This run uses the IHP SG13G2 PDK with a modified .lib file. The gates' delay, capacitance and power values were changed, so the results differ from those of the original IHP SG13G2. The other PDK files (.lef, .gds, wire RC) are unchanged.

==> src/rtl/frame_sched_ctrl.sv <==
// frame_sched_ctrl: sequencer for the pseudo-sensor BRAM frame reader.
// It pulses the reader's start, watches the returned pixel stream for framing
// errors and frame completion, holds a blanking gap between frames, and walks
// a bank index through NUM_BANKS frames stored in BRAM.
// The full BRAM address is {bank, reader address}.
//
// Optional build macro: FRAME_SCHED_TIMEOUT_EN adds a RUN-state watchdog.
// Without it, err_timeout is tied low.
//
// Ports:
//   clk         system clock
//   srst        async active-high reset
//   enable      continuous mode: stream frames while high
//   single      one-cycle request for exactly one frame (one request is queued)
//   rd_start    one-cycle start pulse to the reader
//   rd_valid    reader pixel valid
//   rd_sof      reader start-of-frame
//   rd_eol      reader end-of-line
//   bank        current frame bank (upper BRAM address bits)
//   frame_cnt   completed-frame counter, wraps at 16 bits
//   busy        high in every state except IDLE
//   frame_done  one-cycle pulse at frame completion
//   err_sync    sticky framing error (sof/eol misplaced)
//   err_timeout sticky watchdog error
module frame_sched_ctrl #(
  parameter int IN_W           = 640,
  parameter int IN_H           = 480,
  parameter int NUM_BANKS      = 4,
  parameter int BB             = 2,
  parameter int GAP_CYCLES     = 64,
  parameter int TIMEOUT_CYCLES = 4096
) (
  input  logic          clk,
  input  logic          srst,
  input  logic          enable,
  input  logic          single,
  output logic          rd_start,
  input  logic          rd_valid,
  input  logic          rd_sof,
  input  logic          rd_eol,
  output logic [BB-1:0] bank,
  output logic [15:0]   frame_cnt,
  output logic          busy,
  output logic          frame_done,
  output logic          err_sync,
  output logic          err_timeout
);

  // Pixel counter carries one spare bit above the frame size.
  localparam int PW = $clog2(IN_W * IN_H) + 1;
  localparam int CW = $clog2(IN_W + 1);
  localparam int GW = $clog2(GAP_CYCLES + 1);

  localparam logic [PW-1:0] PIX_LAST  = PW'(IN_W * IN_H - 1);
  localparam logic [CW-1:0] COL_LAST  = CW'(IN_W - 1);
  localparam logic [BB-1:0] BANK_LAST = BB'(NUM_BANKS - 1);
  localparam logic [GW-1:0] GAP_LOAD  = GW'(GAP_CYCLES - 1);

  typedef enum logic [1:0] {IDLE, START, RUN, GAP} state_t;

  state_t        state, state_nxt;
  logic          pending;
  logic [PW-1:0] pix;
  logic [CW-1:0] col;
  logic [GW-1:0] gap;
  logic          done_evt, to_evt, sync_bad;

`ifdef FRAME_SCHED_TIMEOUT_EN
  localparam int WW = $clog2(TIMEOUT_CYCLES + 1);
  localparam logic [WW-1:0] WD_LAST = WW'(TIMEOUT_CYCLES - 1);
  logic [WW-1:0] wd;
`endif

  // Framing check only applies to valid pixels while RUN; stray valids
  // elsewhere are ignored.
  assign sync_bad = (state == RUN) && rd_valid &&
                    ((rd_sof != (pix == '0)) || (rd_eol != (col == COL_LAST)));

  always_comb begin
    state_nxt = state;
    done_evt  = 1'b0;
    to_evt    = 1'b0;
    case (state)
      IDLE:  if (enable || pending) state_nxt = START;
      START: state_nxt = RUN;
      RUN: begin
        if (rd_valid && (pix == PIX_LAST)) begin
          done_evt  = 1'b1;
          state_nxt = GAP;
        end
`ifdef FRAME_SCHED_TIMEOUT_EN
        // wd holds silent cycles already elapsed; this cycle is the last allowed.
        else if (!rd_valid && (wd == WD_LAST)) begin
          to_evt    = 1'b1;
          state_nxt = IDLE;
        end
`endif
      end
      GAP:     if (gap == '0) state_nxt = IDLE;
      default: state_nxt = IDLE;
    endcase
  end

  always_ff @(posedge clk or posedge srst) begin
    if (srst) state <= IDLE;
    else      state <= state_nxt;
  end

  always_ff @(posedge clk or posedge srst) begin
    if (srst) begin
      rd_start    <= 1'b0;
      busy        <= 1'b0;
      frame_done  <= 1'b0;
      bank        <= '0;
      frame_cnt   <= '0;
      err_sync    <= 1'b0;
      err_timeout <= 1'b0;
      pending     <= 1'b0;
      pix         <= '0;
      col         <= '0;
      gap         <= '0;
`ifdef FRAME_SCHED_TIMEOUT_EN
      wd          <= '0;
`endif
    end else begin
      // Outputs follow the next state so they line up with the state itself.
      rd_start   <= (state_nxt == START);
      busy       <= (state_nxt != IDLE);
      frame_done <= done_evt;
      err_sync   <= err_sync | sync_bad;

      // A fresh single wins over the clear, so a request arriving on the
      // consuming edge is not lost.
      pending <= single |
                 (pending & ~((state == IDLE && state_nxt == START) | to_evt));

      if (state == START) begin
        pix <= '0;
        col <= '0;
      end else if (state == RUN && rd_valid) begin
        pix <= pix + 1'b1;
        col <= (col == COL_LAST) ? '0 : col + 1'b1;
      end

      if (done_evt) begin
        frame_cnt <= frame_cnt + 16'd1;
        bank      <= (bank == BANK_LAST) ? '0 : bank + 1'b1;
        gap       <= GAP_LOAD;
      end else if (state == GAP && gap != '0) begin
        gap <= gap - 1'b1;
      end

`ifdef FRAME_SCHED_TIMEOUT_EN
      if (state == START || (state == RUN && rd_valid)) wd <= '0;
      else if (state == RUN)                            wd <= wd + 1'b1;
      err_timeout <= err_timeout | to_evt;
`else
      err_timeout <= 1'b0;
`endif
    end
  end

endmodule

==> config.mk <==
export PLATFORM = ihp-sg13g2
export DESIGN_NAME = frame_sched_ctrl
export DESIGN_NICKNAME = d
export VERILOG_FILES = /design/src/rtl/frame_sched_ctrl.sv
export SDC_FILE = /design/constraint.sdc
export NUM_CORES = 1
export LEC_CHECK = 0
export BUFFER_PORTS_ARGS = -buffer_cell sg13g2_buf_2
export CORE_UTILIZATION = 53
export CTS_CLUSTER_DIAMETER = 40
export DETAILED_ROUTE_END_ITERATION = 6
export GPL_TIMING_DRIVEN = 0
export LIB_FILES = /design/modified/sg13g2_stdcell_typ_1p20V_25C.lib
export PLACE_DENSITY = 0.83
export SYNTH_ARGS = -nofsm -noshare
export SYNTH_HDL_FRONTEND = slang
export SYNTH_SLANG_ARGS = --single-unit
==> constraint.sdc <==
create_clock -name clk -period 1.9 [get_ports clk]
set_input_delay 0 -clock clk [delete_from_list [all_inputs] [get_ports clk]]
set_output_delay 0 -clock clk [all_outputs]
set_load 0.1 [all_outputs]
==> ihp-sg13g2_excerpts/config.mk <==
# Excerpt of ihp-sg13g2/config.mk
# A value set with ?= is a default, which the design's own settings replace.
export DONT_USE_CELLS += \
sg13g2_lgcp_1 \
sg13g2_sighold \
sg13g2_slgcp_1 \
sg13g2_dfrbp_2
export IO_PLACER_V ?= Metal2
export IO_PLACER_H ?= Metal3
export CORE_MARGIN ?= 17.5
export PLACE_DENSITY ?= 0.65
export MIN_ROUTING_LAYER    ?= Metal2
export MAX_ROUTING_LAYER    ?= Metal5
==> ihp-sg13g2_excerpts/tech.lef <==
# Excerpt of ihp-sg13g2/lef/sg13g2_tech.lef
LAYER Metal2
  TYPE ROUTING ;
  DIRECTION VERTICAL ;
  PITCH 0.48 ;
  WIDTH 0.20 ;
END Metal2
LAYER Metal3
  TYPE ROUTING ;
  DIRECTION HORIZONTAL ;
  PITCH 0.42 ;
  WIDTH 0.20 ;
END Metal3
LAYER Metal4
  TYPE ROUTING ;
  DIRECTION VERTICAL ;
  PITCH 0.48 ;
  WIDTH 0.20 ;
END Metal4
LAYER Metal5
  TYPE ROUTING ;
  DIRECTION HORIZONTAL ;
  PITCH 0.42 ;
  WIDTH 0.20 ;
END Metal5
# Excerpt of ihp-sg13g2/lef/sg13g2_stdcell.lef
SITE CoreSite
  CLASS CORE ;
  SIZE 0.48 BY 3.78 ;
END CoreSite
==> ihp-sg13g2_excerpts/setRC.tcl <==
# Excerpt of ihp-sg13g2/setRC.tcl
# Resistance in kohm and capacitance in pF, per um of wire. Final timing uses extracted values instead.
set_layer_rc -layer Metal2 -resistance 2.53519E-03 -capacitance 1.69121E-04
set_layer_rc -layer Metal3 -resistance 1.54329E-03 -capacitance 1.82832E-04
set_layer_rc -layer Metal4 -resistance 6.31424E-04 -capacitance 1.66454E-04
set_layer_rc -layer Metal5 -resistance 6.84051E-04 -capacitance 8.57431E-05
set_wire_rc -signal -resistance 2.07259E-03 -capacitance 1.73072E-04
set_wire_rc -clock -resistance 2.48603E-03 -capacitance 1.44812E-04
==> ihp-sg13g2_excerpts/modified/cells.lib <==
/* modified .lib: these are not the original PDK's values */
/* An excerpt, not the whole library; the values are the modified ones that the flow read. It holds,
   for a selection of cell families, the type with the most instances after synthesis of run 1. Some
   cells of the worst setup path after synthesis of run 1 are included. Delay tables are given for
   some arcs of that path, cut to the rows and columns near its slews and loads. Of an arc's
   conditions, only those that set its delay on the path are kept. Further tables are examples, with
   their first few index points only. Other cells, attributes and tables are omitted. */
/* /design/modified/sg13g2_stdcell_typ_1p20V_25C.lib (modified) */
library (sg13g2_stdcell_typ_1p20V_25C) {
  delay_model : table_lookup;
  capacitive_load_unit (1,pf);
  leakage_power_unit : "1pW";
  time_unit : "1ns";
  voltage_unit : "1V";
  nom_voltage : 1.2;
  power_lut_template (POWER_7x7ds1) {
    variable_1 : input_transition_time;
    variable_2 : total_output_net_capacitance;
  }
  lu_table_template (TIMING_DELAY_7x7ds1) {
    variable_1 : input_net_transition;
    variable_2 : total_output_net_capacitance;
  }
  power_lut_template (passive_POWER_7x1ds1) {
    variable_1 : input_transition_time;
  }
  cell (sg13g2_a21oi_1) {
    area : 9.072;
    cell_leakage_power : 182.018;
    pin (Y) {
      direction : "output";
      function : "!((A1*A2)+B1)";
      max_capacitance : 0.3;
      timing () {
        related_pin : "A1";
        timing_sense : negative_unate;
        timing_type : combinational;
        cell_rise (TIMING_DELAY_7x7ds1) {
          index_1 ("0.0186, 0.0966");
          index_2 ("0.001, 0.0234");
          values ( \
            "0.059576, 0.226953", \
            "0.0922627, 0.268176" \
          );
        }
      }
    }
    pin (A1) {
      direction : "input";
      capacitance : 0.00316462;
      rise_capacitance : 0.00313522;
      fall_capacitance : 0.00319402;
    }
    pin (A2) {
      direction : "input";
      capacitance : 0.00320196;
      rise_capacitance : 0.00325061;
      fall_capacitance : 0.00315332;
    }
    pin (B1) {
      direction : "input";
      capacitance : 0.0030222;
      rise_capacitance : 0.00309624;
      fall_capacitance : 0.00294818;
    }
  }
  cell (sg13g2_and3_1) {
    area : 12.7008;
    cell_leakage_power : 313.857;
    pin (X) {
      direction : "output";
      function : "(A*B*C)";
      max_capacitance : 0.3;
      timing () {
        related_pin : "B";
        timing_sense : positive_unate;
        timing_type : combinational;
        cell_rise (TIMING_DELAY_7x7ds1) {
          index_1 ("0.3294, 0.6408, 1.263");
          index_2 ("0.001, 0.0234");
          values ( \
            "0.274195, 0.393213", \
            "0.345254, 0.474647", \
            "0.441831, 0.591552" \
          );
        }
      }
    }
    pin (A) {
      direction : "input";
      capacitance : 0.00278929;
      rise_capacitance : 0.00278146;
      fall_capacitance : 0.00279711;
    }
    pin (B) {
      direction : "input";
      capacitance : 0.00276585;
      rise_capacitance : 0.00281218;
      fall_capacitance : 0.00271952;
    }
    pin (C) {
      direction : "input";
      capacitance : 0.00277473;
      rise_capacitance : 0.00283427;
      fall_capacitance : 0.00271519;
    }
  }
  cell (sg13g2_buf_1) {
    area : 7.2576;
    cell_leakage_power : 229.459;
    pin (X) {
      direction : "output";
      function : "A";
      max_capacitance : 0.3;
      timing () {
        related_pin : "A";
        timing_sense : positive_unate;
        timing_type : combinational;
        cell_rise (TIMING_DELAY_7x7ds1) {
          index_1 ("0.0186, 0.0966");
          index_2 ("0.001, 0.0234, 0.039");
          values ( \
            "0.0715693, 0.166054, 0.228803", \
            "0.119483, 0.214888, 0.27774" \
          );
        }
      }
    }
    pin (A) {
      direction : "input";
      capacitance : 0.00165227;
      rise_capacitance : 0.00167369;
      fall_capacitance : 0.00163086;
    }
  }
  cell (sg13g2_dfrbpq_1) {
    area : 48.9888;
    cell_leakage_power : 1041.45;
    pin (Q) {
      direction : "output";
      function : "IQ";
      max_capacitance : 0.3;
      timing () {
        related_pin : "CLK";
        timing_sense : non_unate;
        timing_type : rising_edge;
        cell_rise (TIMING_DELAY_7x7ds1) {
          index_1 ("0.0186, 0.0966, 0.174");
          index_2 ("0.108, 0.18, 0.3");
          values ( \
            "0.570355, 0.819326, 1.23409", \
            "0.617834, 0.866964, 1.28254", \
            "0.649695, 0.898726, 1.31604" \
          );
        }
      }
    }
    pin (CLK) {
      direction : "input";
      capacitance : 0.00235423;
      rise_capacitance : 0.00252395;
      fall_capacitance : 0.00215622;
      internal_power () {
        rise_power (passive_POWER_7x1ds1) {
          index_1 ("0.0186, 0.0966, 0.174");
          values ( \
            "0.0118201, 0.0114067, 0.011435" \
          );
        }
      }
    }
    pin (D) {
      direction : "input";
      capacitance : 0.00120668;
      rise_capacitance : 0.0011981;
      fall_capacitance : 0.00121526;
    }
    pin (RESET_B) {
      direction : "input";
      capacitance : 0.00432366;
      rise_capacitance : 0.0043321;
      fall_capacitance : 0.00431662;
    }
    ff (IQ,IQN) {
      clear : "RESET_B'";
      clocked_on : "CLK";
      next_state : "D";
    }
  }
  cell (sg13g2_inv_1) {
    area : 5.4432;
    cell_leakage_power : 119.706;
    pin (Y) {
      direction : "output";
      function : "!(A)";
      max_capacitance : 0.3;
      timing () {
        related_pin : "A";
        timing_sense : negative_unate;
        timing_type : combinational;
        cell_rise (TIMING_DELAY_7x7ds1) {
          index_1 ("0.0186, 0.0966, 0.174");
          index_2 ("0.001, 0.0234");
          values ( \
            "0.0271454, 0.112064", \
            "0.0525801, 0.16814", \
            "0.0652863, 0.21256" \
          );
        }
      }
    }
    pin (A) {
      direction : "input";
      capacitance : 0.00223661;
      rise_capacitance : 0.00227698;
      fall_capacitance : 0.00219625;
    }
  }
  cell (sg13g2_mux2_1) {
    area : 18.144;
    cell_leakage_power : 455.727;
    pin (X) {
      direction : "output";
      function : "(!S*A0)+(S*A1)";
      max_capacitance : 0.3;
      timing () {
        related_pin : "A0";
        timing_sense : positive_unate;
        timing_type : combinational;
        cell_rise (TIMING_DELAY_7x7ds1) {
          index_1 ("0.0186, 0.0966");
          index_2 ("0.001, 0.0234");
          values ( \
            "0.117421, 0.222382", \
            "0.170204, 0.27566" \
          );
        }
      }
    }
    pin (A0) {
      direction : "input";
      capacitance : 0.00205761;
      rise_capacitance : 0.00208903;
      fall_capacitance : 0.00202618;
    }
    pin (A1) {
      direction : "input";
      capacitance : 0.00213461;
      rise_capacitance : 0.00216591;
      fall_capacitance : 0.00210332;
    }
    pin (S) {
      direction : "input";
      capacitance : 0.00373723;
      rise_capacitance : 0.00377148;
      fall_capacitance : 0.00370298;
    }
  }
  cell (sg13g2_nand3_1) {
    area : 9.072;
    cell_leakage_power : 125.546;
    pin (Y) {
      direction : "output";
      function : "!(A*B*C)";
      max_capacitance : 0.3;
      internal_power () {
        related_pin : "C";
        rise_power (POWER_7x7ds1) {
          index_1 ("0.0186, 0.0966");
          index_2 ("0.001, 0.0234");
          values ( \
            "0.00346927, 0.00348685", \
            "0.00315609, 0.00332946" \
          );
        }
      }
    }
    pin (A) {
      direction : "input";
      capacitance : 0.00296616;
      rise_capacitance : 0.00300321;
      fall_capacitance : 0.00292911;
    }
    pin (B) {
      direction : "input";
      capacitance : 0.00309977;
      rise_capacitance : 0.00320836;
      fall_capacitance : 0.00299119;
    }
    pin (C) {
      direction : "input";
      capacitance : 0.00306855;
      rise_capacitance : 0.00319326;
      fall_capacitance : 0.00294383;
    }
  }
  cell (sg13g2_nand4_1) {
    area : 10.8864;
    pin (Y) {
      direction : "output";
      function : "!(A*B*C*D)";
      max_capacitance : 0.3;
      timing () {
        related_pin : "D";
        timing_sense : negative_unate;
        timing_type : combinational;
        cell_fall (TIMING_DELAY_7x7ds1) {
          index_1 ("0.0186, 0.0966, 0.174, 0.3294, 0.6408");
          index_2 ("0.001, 0.0234");
          values ( \
            "0.129412, 0.406988", \
            "0.169719, 0.452377", \
            "0.19734, 0.48896", \
            "0.237884, 0.552263", \
            "0.292709, 0.658908" \
          );
        }
      }
    }
    pin (A) {
      direction : "input";
      capacitance : 0.00295716;
      rise_capacitance : 0.00298954;
      fall_capacitance : 0.00292477;
    }
    pin (B) {
      direction : "input";
      capacitance : 0.00310065;
      rise_capacitance : 0.00320019;
      fall_capacitance : 0.0030011;
    }
    pin (C) {
      direction : "input";
      capacitance : 0.00311994;
      rise_capacitance : 0.00323257;
      fall_capacitance : 0.00300731;
    }
    pin (D) {
      direction : "input";
      capacitance : 0.00308932;
      rise_capacitance : 0.00321491;
      fall_capacitance : 0.00296374;
    }
  }
  cell (sg13g2_nor2_1) {
    area : 7.2576;
    cell_leakage_power : 83.7527;
    pin (Y) {
      direction : "output";
      function : "!(A+B)";
      max_capacitance : 0.3;
    }
    pin (A) {
      direction : "input";
      capacitance : 0.00258458;
      rise_capacitance : 0.00256035;
      fall_capacitance : 0.0026088;
    }
    pin (B) {
      direction : "input";
      capacitance : 0.0024812;
      rise_capacitance : 0.00254385;
      fall_capacitance : 0.00241854;
    }
  }
  cell (sg13g2_nor3_1) {
    area : 9.072;
    pin (Y) {
      direction : "output";
      function : "!(A+B+C)";
      max_capacitance : 0.3;
      timing () {
        related_pin : "B";
        timing_sense : negative_unate;
        timing_type : combinational;
        cell_rise (TIMING_DELAY_7x7ds1) {
          index_1 ("0.174, 0.3294");
          index_2 ("0.001, 0.0234");
          values ( \
            "0.176504, 0.510459", \
            "0.209502, 0.589105" \
          );
        }
      }
    }
    pin (A) {
      direction : "input";
      capacitance : 0.00255933;
      rise_capacitance : 0.00252461;
      fall_capacitance : 0.00259405;
    }
    pin (B) {
      direction : "input";
      capacitance : 0.00256892;
      rise_capacitance : 0.00256075;
      fall_capacitance : 0.0025771;
    }
    pin (C) {
      direction : "input";
      capacitance : 0.00246395;
      rise_capacitance : 0.00252975;
      fall_capacitance : 0.00239814;
    }
  }
  cell (sg13g2_o21ai_1) {
    area : 9.072;
    cell_leakage_power : 148.169;
    pin (Y) {
      direction : "output";
      function : "!((A1+A2)*B1)";
      max_capacitance : 0.3;
      timing () {
        related_pin : "A1";
        timing_sense : negative_unate;
        timing_type : combinational;
        cell_rise (TIMING_DELAY_7x7ds1) {
          index_1 ("0.0186, 0.0966, 0.174");
          index_2 ("0.001, 0.0234, 0.039");
          values ( \
            "0.0935781, 0.313078, 0.463378", \
            "0.133488, 0.358445, 0.509141", \
            "0.159438, 0.397271, 0.548519" \
          );
        }
      }
    }
    pin (A1) {
      direction : "input";
      capacitance : 0.0030344;
      rise_capacitance : 0.00311776;
      fall_capacitance : 0.00295103;
    }
    pin (A2) {
      direction : "input";
      capacitance : 0.00300654;
      rise_capacitance : 0.00317479;
      fall_capacitance : 0.00283829;
    }
    pin (B1) {
      direction : "input";
      capacitance : 0.00288867;
      rise_capacitance : 0.00296966;
      fall_capacitance : 0.00280768;
    }
  }
  cell (sg13g2_or3_1) {
    area : 12.7008;
    cell_leakage_power : 129.238;
    pin (X) {
      direction : "output";
      function : "(A+B+C)";
      max_capacitance : 0.3;
      timing () {
        related_pin : "A";
        timing_sense : positive_unate;
        timing_type : combinational;
        cell_rise (TIMING_DELAY_7x7ds1) {
          index_1 ("0.0186, 0.0966, 0.174");
          index_2 ("0.001, 0.0234");
          values ( \
            "0.116847, 0.239277", \
            "0.19085, 0.313993", \
            "0.241163, 0.366282" \
          );
        }
      }
    }
    pin (A) {
      direction : "input";
      capacitance : 0.00210133;
      rise_capacitance : 0.0021099;
      fall_capacitance : 0.00209276;
    }
    pin (B) {
      direction : "input";
      capacitance : 0.00204738;
      rise_capacitance : 0.00207715;
      fall_capacitance : 0.00201761;
    }
    pin (C) {
      direction : "input";
      capacitance : 0.00194649;
      rise_capacitance : 0.00202451;
      fall_capacitance : 0.00186849;
    }
  }
  cell (sg13g2_tielo) {
    area : 7.2576;
    cell_leakage_power : 88.5074;
    pin (L_LO) {
      direction : "output";
      function : "0";
    }
  }
  cell (sg13g2_xnor2_1) {
    area : 14.5152;
    cell_leakage_power : 288.255;
    pin (Y) {
      direction : "output";
      function : "!(A^B)";
      max_capacitance : 0.3;
      timing () {
        related_pin : "B";
        timing_sense : positive_unate;
        timing_type : combinational;
        when : "A";
        cell_fall (TIMING_DELAY_7x7ds1) {
          index_1 ("0.174, 0.3294");
          index_2 ("0.001, 0.0234, 0.039");
          values ( \
            "0.175895, 0.309591, 0.399577", \
            "0.217923, 0.35534, 0.445096" \
          );
        }
      }
      internal_power () {
        related_pin : "B";
        rise_power (POWER_7x7ds1) {
          index_1 ("0.0186, 0.0966, 0.174");
          index_2 ("0.001, 0.0234, 0.039");
          values ( \
            "0.0116934, 0.0116448, 0.0113795", \
            "0.0111977, 0.0114294, 0.0113731", \
            "0.0112059, 0.0114499, 0.0113691" \
          );
        }
      }
    }
    pin (A) {
      direction : "input";
      capacitance : 0.00579044;
      rise_capacitance : 0.00582463;
      fall_capacitance : 0.00575626;
    }
    pin (B) {
      direction : "input";
      capacitance : 0.00524096;
      rise_capacitance : 0.0052629;
      fall_capacitance : 0.00521902;
    }
  }
}
Results with the modified .lib:
Cells and area after synthesis of run 1, for the excerpt's cell types
Instances and area
  dfrbpq_1: number 62, area 3037.3 um^2
  nand3_1: number 31, area 281.2 um^2
  nor2_1: number 24, area 174.2 um^2
  xnor2_1: number 23, area 333.8 um^2
  o21ai_1: number 23, area 208.7 um^2
  nand4_1: number 13, area 141.5 um^2
  nor3_1: number 10, area 90.7 um^2
  inv_1: number 9, area 49.0 um^2
  a21oi_1: number 6, area 54.4 um^2
  buf_1: number 5, area 36.3 um^2
  and3_1: number 4, area 50.8 um^2
  mux2_1: number 3, area 54.4 um^2
  or3_1: number 2, area 25.4 um^2
  tielo: number 1, area 7.3 um^2
  other types (17): number 76, area 858.2 um^2
  total: number 292, area 5403.2 um^2

Worst setup path after synthesis of run 1, arc by arc
OpenSTA, ideal clock, no wires.
Launch
  path kind: register -> register
  clock arrival at the launching flip-flop: 0.0000 ns
Arcs
  dfrbpq_1: timing arc CLK -> Q, edges rise -> rise, input slew 0.0000 ns, load 0.1118 pF, arc delay 0.5723 ns, arrival at the output 0.5723 ns
  and3_1: timing arc B -> X, edges rise -> rise, input slew 0.5721 ns, load 0.0061 pF, arc delay 0.3583 ns, arrival at the output 0.9306 ns
  nand4_1: timing arc D -> Y, edges rise -> fall, input slew 0.0879 ns, load 0.0050 pF, arc delay 0.2155 ns, arrival at the output 1.1462 ns
  nor3_1: timing arc B -> Y, edges fall -> rise, input slew 0.2711 ns, load 0.0128 pF, arc delay 0.3886 ns, arrival at the output 1.5347 ns
  nand4_1: timing arc D -> Y, edges rise -> fall, input slew 0.3434 ns, load 0.0052 pF, arc delay 0.3000 ns, arrival at the output 1.8347 ns
  xnor2_1: timing arc B -> Y, edges fall -> fall, input slew 0.2749 ns, load 0.0012 pF, arc delay 0.2045 ns, arrival at the output 2.0392 ns
At the end point
  arrival time: 2.0392 ns
  required time: 1.7074 ns
  slack: -0.3318 ns

Results with the modified .lib:
==> run metrics, run 1 <==
status=finished with violations; failing checks=max-fanout violations, negative setup slack; Placeable Area=9860 um^2; leakage power=0.411 uW; Well Taps=0; Die W=136 um; max-fanout violation count=1; crit path kind=register to register; area delta synth->final=28.7%; Crit Path Max Fanout=8; Layout Skew=0.0102 ns; post-synth top area share=56.2%; Final Hold Vio Count=0; final routed DRC violation total=0; Final setup violation count=40; routed len/inst=28.3 um; Pre-antenna DRT Iters=5; Final WS setup=-0.345 ns; later-pin clock latency in the skew report=0.45 ns; syn_area_per_cell=18.5 um^2; dominant cells by area after synthesis=dfrbpq_1 (56%), xnor2_1 (6.2%), nand3_1 (5.2%); CP required=2.19 ns; r2r setup slk=-0.34 ns; Syn Nets=299; register area share after synthesis=56.2%; MaxCap Viol Count=0; fin crit period=2.24 ns; Psw=523 uW; # rows=26; crit-path most repeated cell=buf_16; Synth Register Bits=62; worst slew pin tran=0.340 ns; commonest cells in the netlist=dfrbpq_1 (62), nand3_1 (31), nor2_1 (24), o21ai_1 (23), xnor2_1 (23); number of non-filler instances in the completed layout=406; largest family of logic cells by synthesized area=simple AND/OR/NAND/NOR gates; cell taking the most area after synthesis=dfrbpq_1; Comb pwr share=6.8%; largest net degree at the start of global routing=17; PD cells=534 nW/um^2; die area=18500 um^2; Routed Antenna Nets=0; total CTS buffers=17; Inst Count DP=336; CTS tree=built; Final #Nets=400; slowest cell on the critical path=nand4_1; first-pass GRT wire length=17.0 mm; Setup TNS=-8.07 ns; Reg clk slew, reported paths=0.05 ns; I/O Buffers=28; count leader, synth=dfrbpq_1; post-route cell area=6950 um^2; Synth Warn #=1; Max Root-Sink Buffers=2; FF-to-FF Start=pix[4]; xor-xnor portion of the synthesized cell area=8.87%; Synth cell types=31; gpl congestion=0.485; n_diodes=0; critical path launch point type=register; Slew Viols, Final=0; fmax=445 MHz; Pint=3190 uW; HPWL after DPL=6.37 mm; vias in the first global route=2518; Post-Syn Area=5400 um^2; sequential cell fraction of total power=55.4%; RSZ-0062 raised after global routing=yes; post-synthesis mux area share=1.01%; relative slew slack=86.5%; remaining global-route overflow=0; Cell Area, Placed=5790 um^2; Switching Share=14.1%; reg2reg end=frame_cnt[7]; Clock Power Share=37.8%; simple-gate share of the synthesized area=23.9%; share of cells above drive strength 1=24.6%; crit path launch=pix[4]; TritonCTS Sinks=62; Vias/cell=6.72; Overall Global Routing Usage=8.44%; 1st-iter DRT viols=255; top_reg_cell synth=dfrbpq_1; fin crit share=118%; FILL cells=397; slowest stage delay, CP=0.30 ns; number of cells produced by synthesis=292; clock root buffer master=buf_4; Hold Path Class=input pin to asynchronous set/reset pin; height of the die=136 um; Routed WL=11.5 mm; antenna violations before repair=0; routed vias=2728; Top Ports=30; Initial Utilization=54.8%; CP cell instances=nand4_1, buf_1, nor4_2, and3_1, buf_8, buf_16, buf_16, buf_16, nand3_1, xnor2_1; CTS HTree Levels=4; CP Capture Type=register; reg2reg path depth=10; Worst Path Arrival=2.54 ns; VDD IR-drop max=0.00453 V; Compound-Gate Fraction of Synth Area=5.54%
[state kept, by name, indices dropped and copies added, names as in the netlist, 2 cells and up]
signal,flops
col,10
pix,20
gap,7
state,2
bank,2
frame_cnt,16
[metrics by stage]
stage | setup WS (ns) | power [uW] | util (%) | hold slack (ns)
floorplan | 0.0157 | 2200 | - | 0.142
global placement | -0.166 | 2240 | 57.6 | 0.243
detailed placement | -0.900 | 2250 | 58.7 | 0.243
CTS | -0.117 | 3680 | 68.7 | 0.0167
global route | -0.435 | 3820 | 70.5 | 0.0770
finish | -0.345 | 3720 | 70.5 | 0.0712
[cells by family (layout without fill, tap and decap cells)]
group                  Yosys count  in the layout
AO/OA/AOI/OAI                   32             32
XOR/XNOR                        33             33
buffers and inverters           21            135
flip-flops                      62             62
multiplexers                     3              3
other                            1              1
AND/OR/NAND/NOR                140            140
[final cells by class]
class / instances / area (um^2) / share of cell area (%)
tie: 1 / 7.26 / 0.104
clock buffer: 32 / 515 / 7.41
inverter: 9 / 49.0 / 0.704
sequential: 62 / 3060 / 44.0
multi-input combinational: 208 / 2220 / 31.9
buffer: 10 / 161 / 2.32
timing repair buffer: 84 / 945 / 13.6
[layer usage]
metal / wire length (um) / vias to the layer above / global-route usage (%)
Metal3: 4110 / 181 / 10.9
Metal5: 17 / - / 0
Metal2: 6220 / 1260 / 23.9
Metal4: 1150 / 2 / 0.636
Metal1: - / 1285 / -
[worst max path at each step]
stage	endpoint	slack, ns	cells after the start
final	frame_cnt[7]	-0.34	10
after global routing	frame_cnt[7]	-0.44	10
after CTS	pix[19]	-0.12	8
after detailed placement	frame_cnt[4]	-0.90	11
after global placement	col[8]	-0.17	2
after floorplan	frame_cnt[10]	0.02	9
[power by group through the flow]
stage / sequential (uW) / clock, uW / combinational, uW
4_1_cts: 2050 / 1410 / 215
6_report: 2060 / 1410 / 251
3_3_place_gp: 2080 / 0 / 161
3_5_place_dp: 2080 / 0 / 178
5_1_grt: 2060 / 1480 / 272
2_1_floorplan: 2060 / 0 / 141
[cells in the final DEF (no fill, tap or decap), types with 8 or more instances in the layout]
cell type	instances
buf_1	53
dfrbpq_2	12
dfrbpq_1	50
nand2_1	14
nand4_1	13
nor2_1	19
xnor2_1	23
buf_8	26
nor3_1	8
o21ai_1	23
nand3_1	31
nand2b_1	9
inv_1	9
xor2_1	10
buf_2	35
[critical path: cells and delay by family (launching register included)]
kind,cells,cell delay [ns]
XOR/XNOR,1,0.17
buffers and inverters,5,0.67
flip-flops,1,0.25
AND/OR/NAND/NOR,4,0.99
[timing repair]
item | 4_1_cts | 5_1_grt
endpoints found under the setup margin | 43 | 54
resized for setup | 37 | 18
endpoints found under the hold margin | 4 | 0
pin swaps | 22 | 18
hold buffers | 5 | 0
gates cloned | 0 | 0
setup buffers | 24 | 15
Power figures use the tool's default switching activity.
==> inputs of run 2 (changes only) <==
- CORE_MARGIN: not set -> 20
Results with the modified .lib:
==> run 2 against run 1 <==
The flow still finishes with violations (max-fanout violations, negative setup slack). Fmax is 10% higher. Die area rose by 7.5%. Worst hold slack better by 0.15 ns. Cell count grew 2.5%. Via count down 8.8%. Global-route usage is 2.0 points lower. Clock power is essentially flat. Sequential power hardly changed. Sequential share of layout area hardly changed. Power down 0.81%. Non-clock buffer count rose by 10. Count of clock-buffer cells in the layout stayed put. Critical path type unchanged. Highest routed layer is now Metal4.
==> run metrics, run 2 (same netlist as run 1, synthesis figures left out) <==
FILL cells=428; CTS HTree Levels=4; Reg clk slew, reported paths=0.05 ns; leakage power=0.403 uW; Power, Total=3690 uW; Placeable Area=9910 um^2; max-fanout violation count=1; later-pin clock latency in the skew report=0.44 ns; Overall Global Routing Usage=6.45%; CP required=2.18 ns; largest net degree at the start of global routing=17; VDD IR-drop max=0.00475 V; post-route cell area=6950 um^2; Vias/cell=5.98; number of non-filler instances in the completed layout=416; Worst Path Arrival=2.32 ns; routed len/inst=22.8 um; TritonCTS Sinks=62; n_diodes=0; crit path kind=register to register; Final #Nets=410; Metal2 wire length=5.07 mm; Inst Count DP=338; Top Ports=30; Crit Path Max Fanout=8; Cell Area, Placed=5810 um^2; antenna violations before repair=0; height of the die=141 um; vias in the first global route=2390; I/O Buffers=28; # rows=26; Hold Path Class=input pin to asynchronous set/reset pin; gpl congestion=0.499; Initial Utilization=54.5%; remaining global-route overflow=0; Metal3 wire length=3.80 mm; critical path launch point type=register; Layout Skew=0.00543 ns; HPWL after DPL=6.14 mm; final core occ=70.1%; Final Hold Vio Count=0; max reg flops=20; routed vias=2489; worst slew pin tran=0.370 ns; Well Taps=0; Final setup violation count=28; fmax=491 MHz; clock root buffer master=buf_4; status=finished with violations; Pre-antenna DRT Iters=4; final routed DRC violation total=0; area delta synth->final=28.5%; fin crit period=2.04 ns; share of cells above drive strength 1=22.6%; total CTS buffers=17; most common cell after layout, fill and taps aside=buf_1; relative slew slack=85.2%; CTS tree=built; Routed Antenna Nets=0; Max Root-Sink Buffers=2; Die W=141 um; first-pass GRT wire length=14.3 mm; failing checks=max-fanout violations, negative setup slack; CP Capture Type=register; RSZ-0062 raised after global routing=yes; Final WS setup=-0.137 ns; Metal4 wire length=602 um; largest register by flop count=pix; Top Registers=pix (20), frame_cnt (16), col (10); most frequent cells in the layout=buf_1 (66), dfrbpq_1 (51), buf_2 (35), nand3_1 (31), buf_8 (24); MaxCap Viol Count=0; Routed WL=9.47 mm; Slew Viols, Final=0; die area=19900 um^2; 1st-iter DRT viols=179; reg2reg path depth=9; fin crit share=107%; PD cells=531 nW/um^2
## run 2: layout make-up
cell class	instances	area (um^2)	area share [%]
multi-input cells	208	2210	31.8
flip-flops and latches	62	3060	44.0
inverters	9	49.0	0.705
tie cells	1	7.26	0.104
plain buffers	8	114	1.65
clock buffers	32	515	7.42
repair buffers	96	994	14.3
## run 2: worst paths after layout
check | to | start | slack [ns]
max in group asynchronous | frame_cnt[2] | srst | 1.20
min in group clk | pending | single | 0.34
max reg2reg | frame_cnt[7] | pix[2] | -0.14
min reg2reg | gap[6] | gap[6] | 0.37
max | frame_cnt[7] | pix[2] | -0.14
min | pix[18] | srst | 0.22
## run 2: what timing repair did
action / CTS / global route
cloned: 0 / 0
hold buffers: 5 / 0
endpoints found under the setup margin: 35 / 50
pin swaps: 14 / 20
resized for setup: 24 / 27
setup buffers: 17 / 30
endpoints found under the hold margin: 4 / 0
## run 2: layer usage
layer   part of all wire (%)  global-route usage [%]  vias up
Metal1                     -                       -     1302
Metal2                    54                    17.1     1104
Metal3                    40                    9.57       83
Metal4                   6.4                   0.143        0
Metal5                     0                       0        -
## run 2: worst max-delay path, stage by stage (launching register included)
cell	delay, ns
dfrbpq_2	0.25
nand4_1	0.28
buf_1	0.21
nor4_2	0.16
and3_2	0.29
buf_8	0.14
buf_16	0.11
buf_16	0.10
nand3_1	0.15
xnor2_1	0.18
## run 2: metrics by stage
step                      hold slack [ns]  setup WS [ns]  setup TNS, ns
after floorplan                     0.142         0.0157              0
after global placement              0.249         -0.189         -11.86
after detailed placement            0.250         -0.874         -15.99
after CTS                           0.189        -0.0878         -0.389
after global routing                0.214         -0.222          -5.06
final                               0.222         -0.137          -1.99
## run 2: where the power goes
group,switching (uW),internal [uW]
clock network,324,1060
registers,59.6,1990
logic,103,142
total,486,3200
==> inputs of run 3 (changes only) <==
- CTS_CLUSTER_DIAMETER: 40 -> not set
- REMOVE_ABC_BUFFERS: not set -> 1
- SKIP_LAST_GASP: not set -> 1
Results with the modified .lib:
==> run 3 against run 2 <==
The run still ends with max-fanout violations, negative setup slack unresolved. Wire length fell by 2.3%. Core utilization fell by 3.6 points. Fmax rose by 3.2%. Sequential power barely moved. Sequential share of layout area rose by 2.3 points. Critical path type unchanged. Highest routed layer is now Metal5. Count of clock-buffer cells in the layout fell by 15. Power fell by 4.9%. Setup slack improved by 0.063 ns. Die area did not move. Worst hold slack got worse by 0.17 ns. Critical path depth fell by 2.
==> run metrics, run 3 (same netlist as run 1, synthesis figures left out) <==
final routed DRC violation total=0; max reg flops=20; Final #Nets=399; Max Root-Sink Buffers=2; leakage power=0.417 uW; I/O Buffers=28; remaining global-route overflow=0; reg2reg end=frame_cnt[11]; total CTS buffers=17; Crit Path Max Fanout=8; n_diodes=0; Final WS setup=-0.0737 ns; Well Taps=0; Placeable Area=9910 um^2; Top Registers=pix (20), frame_cnt (16), col (10); CP required=2.18 ns; gpl congestion=0.500; relative slew slack=83.7%; Routed WL=9.25 mm; Final Hold Vio Count=0; max-fanout violation count=1; die area=19900 um^2; Power, Total=3510 uW; critical path launch point type=register; crit path kind=register to register; status=finished with violations; CP Capture Type=register; first-pass GRT wire length=14.7 mm; Layout Skew=0.00616 ns; routed len/inst=23.6 um; 1st-iter DRT viols=152; Overall Global Routing Usage=6.59%; Top Ports=30; vias in the first global route=2379; antenna violations before repair=0; VDD IR-drop max=0.00306 V; CP delay by family, top=simple AND/OR/NAND/NOR gates; MaxCap Viol Count=0; largest register by flop count=pix; FF-to-FF Start=pix[17]; routed vias=2424; height of the die=141 um; area delta synth->final=22.0%; most frequent cells in the layout=dfrbpq_1 (54), buf_1 (45), buf_2 (39), nand3_1 (31); Initial Utilization=54.5%; TritonCTS Sinks=62; Slew Viols, Final=0; failing checks=max-fanout violations, negative setup slack; Worst setup endpoint=frame_cnt[11]; r2r setup slk=-0.07 ns; Pre-antenna DRT Iters=4; Routed Antenna Nets=0; Die W=141 um; clock root buffer master=buf_4; Vias/cell=6.18; CTS HTree Levels=4; CTS tree=built; slowest stage delay, CP=0.39 ns; CP cell instances=or4_1, nor4_2, and3_2, buf_8, buf_16, nand4_1, xnor2_1; Reg clk slew, reported paths=0.04 ns; WP depth=7; PD cells=532 nW/um^2; largest net degree at the start of global routing=17; most common cell after layout, fill and taps aside=dfrbpq_1; reg2reg path depth=7; slowest cell on the critical path=or4_1; share of cells above drive strength 1=21.9%; Setup TNS=-0.376 ns; Hold Path Class=input pin to asynchronous set/reset pin; fmax=507 MHz; RSZ-0062 raised after global routing=yes; WP buf/inv=2; fin crit share=104%; Final setup violation count=10; fin crit period=1.97 ns; crit path launch=pix[17]; Worst Path Arrival=2.25 ns; HPWL after DPL=6.18 mm; later-pin clock latency in the skew report=0.45 ns; # rows=26; worst slew pin tran=0.409 ns
-- run 3: cell types whose count changed in the layout (fill, tap and decap cells not counted), moves of 2 or more --
cell      delta
dfrbpq_1     +3
nand2_2      +2
buf_8        -5
inv_1        +2
nand2_1      -2
buf_16       -2
buf_2        +4
buf_1       -21
buf_4        -2
dfrbpq_2     -3
-- run 3: per-layer routing --
metal	wire, um	vias to the layer above	track usage, %
Metal2	5260	1099	17.5
Metal3	3690	64	9.86
Metal4	296	2	0
Metal5	12	-	0
Metal1	-	1259	-
-- run 3: worst min-delay path by stage --
stage,from,to,slack (ns),cells past startpoint
global route,srst,pix[14],0.05,3
floorplan,single,pending,0.14,1
global placement,single,pending,0.24,2
finish,srst,pix[2],0.05,3
detailed placement,single,pending,0.24,2
CTS,srst,pix[2],0.05,3
-- run 3: layout make-up --
type	count	area (um^2)
clock buffers	17	392
clock inverters	2	10.9
fillers	455	3310
inverters	9	49.0
multi-input cells	208	2200
flip-flops and latches	62	3050
tie cells	1	7.26
repair buffers	93	878
-- run 3: stage by stage --
step	instance area [um^2]	hold WS [ns]	std cells	util, %	setup slack, ns
after floorplan	5220	0.142	280	-	-0.537
after global placement	5470	0.239	308	55.2	-1.13
after detailed placement	5620	0.245	329	56.8	-1.40
after CTS	6440	0.0499	375	65.0	-0.0653
after global routing	6590	0.0541	392	66.6	-0.158
final	6590	0.0515	392	66.6	-0.0737
-- run 3: worst min-delay path, cell delays in order --
cell and delay [ns]:
buf_2 0.08, inv_1 0.07, buf_1 0.18
-- run 3: repair_timing --
item | 4_1_cts | 5_1_grt
endpoints found under the hold margin | 4 | 0
setup endpoints to repair | 48 | 50
setup buffers | 25 | 19
pin swaps | 16 | 14
hold buffers | 5 | 0
resized for setup | 29 | 20
-- run 3: power by group --
part           switching [uW]  internal (uW)
sequential               61.1           2000
clock                     302            909
combinational             107            132
total                     471           3040
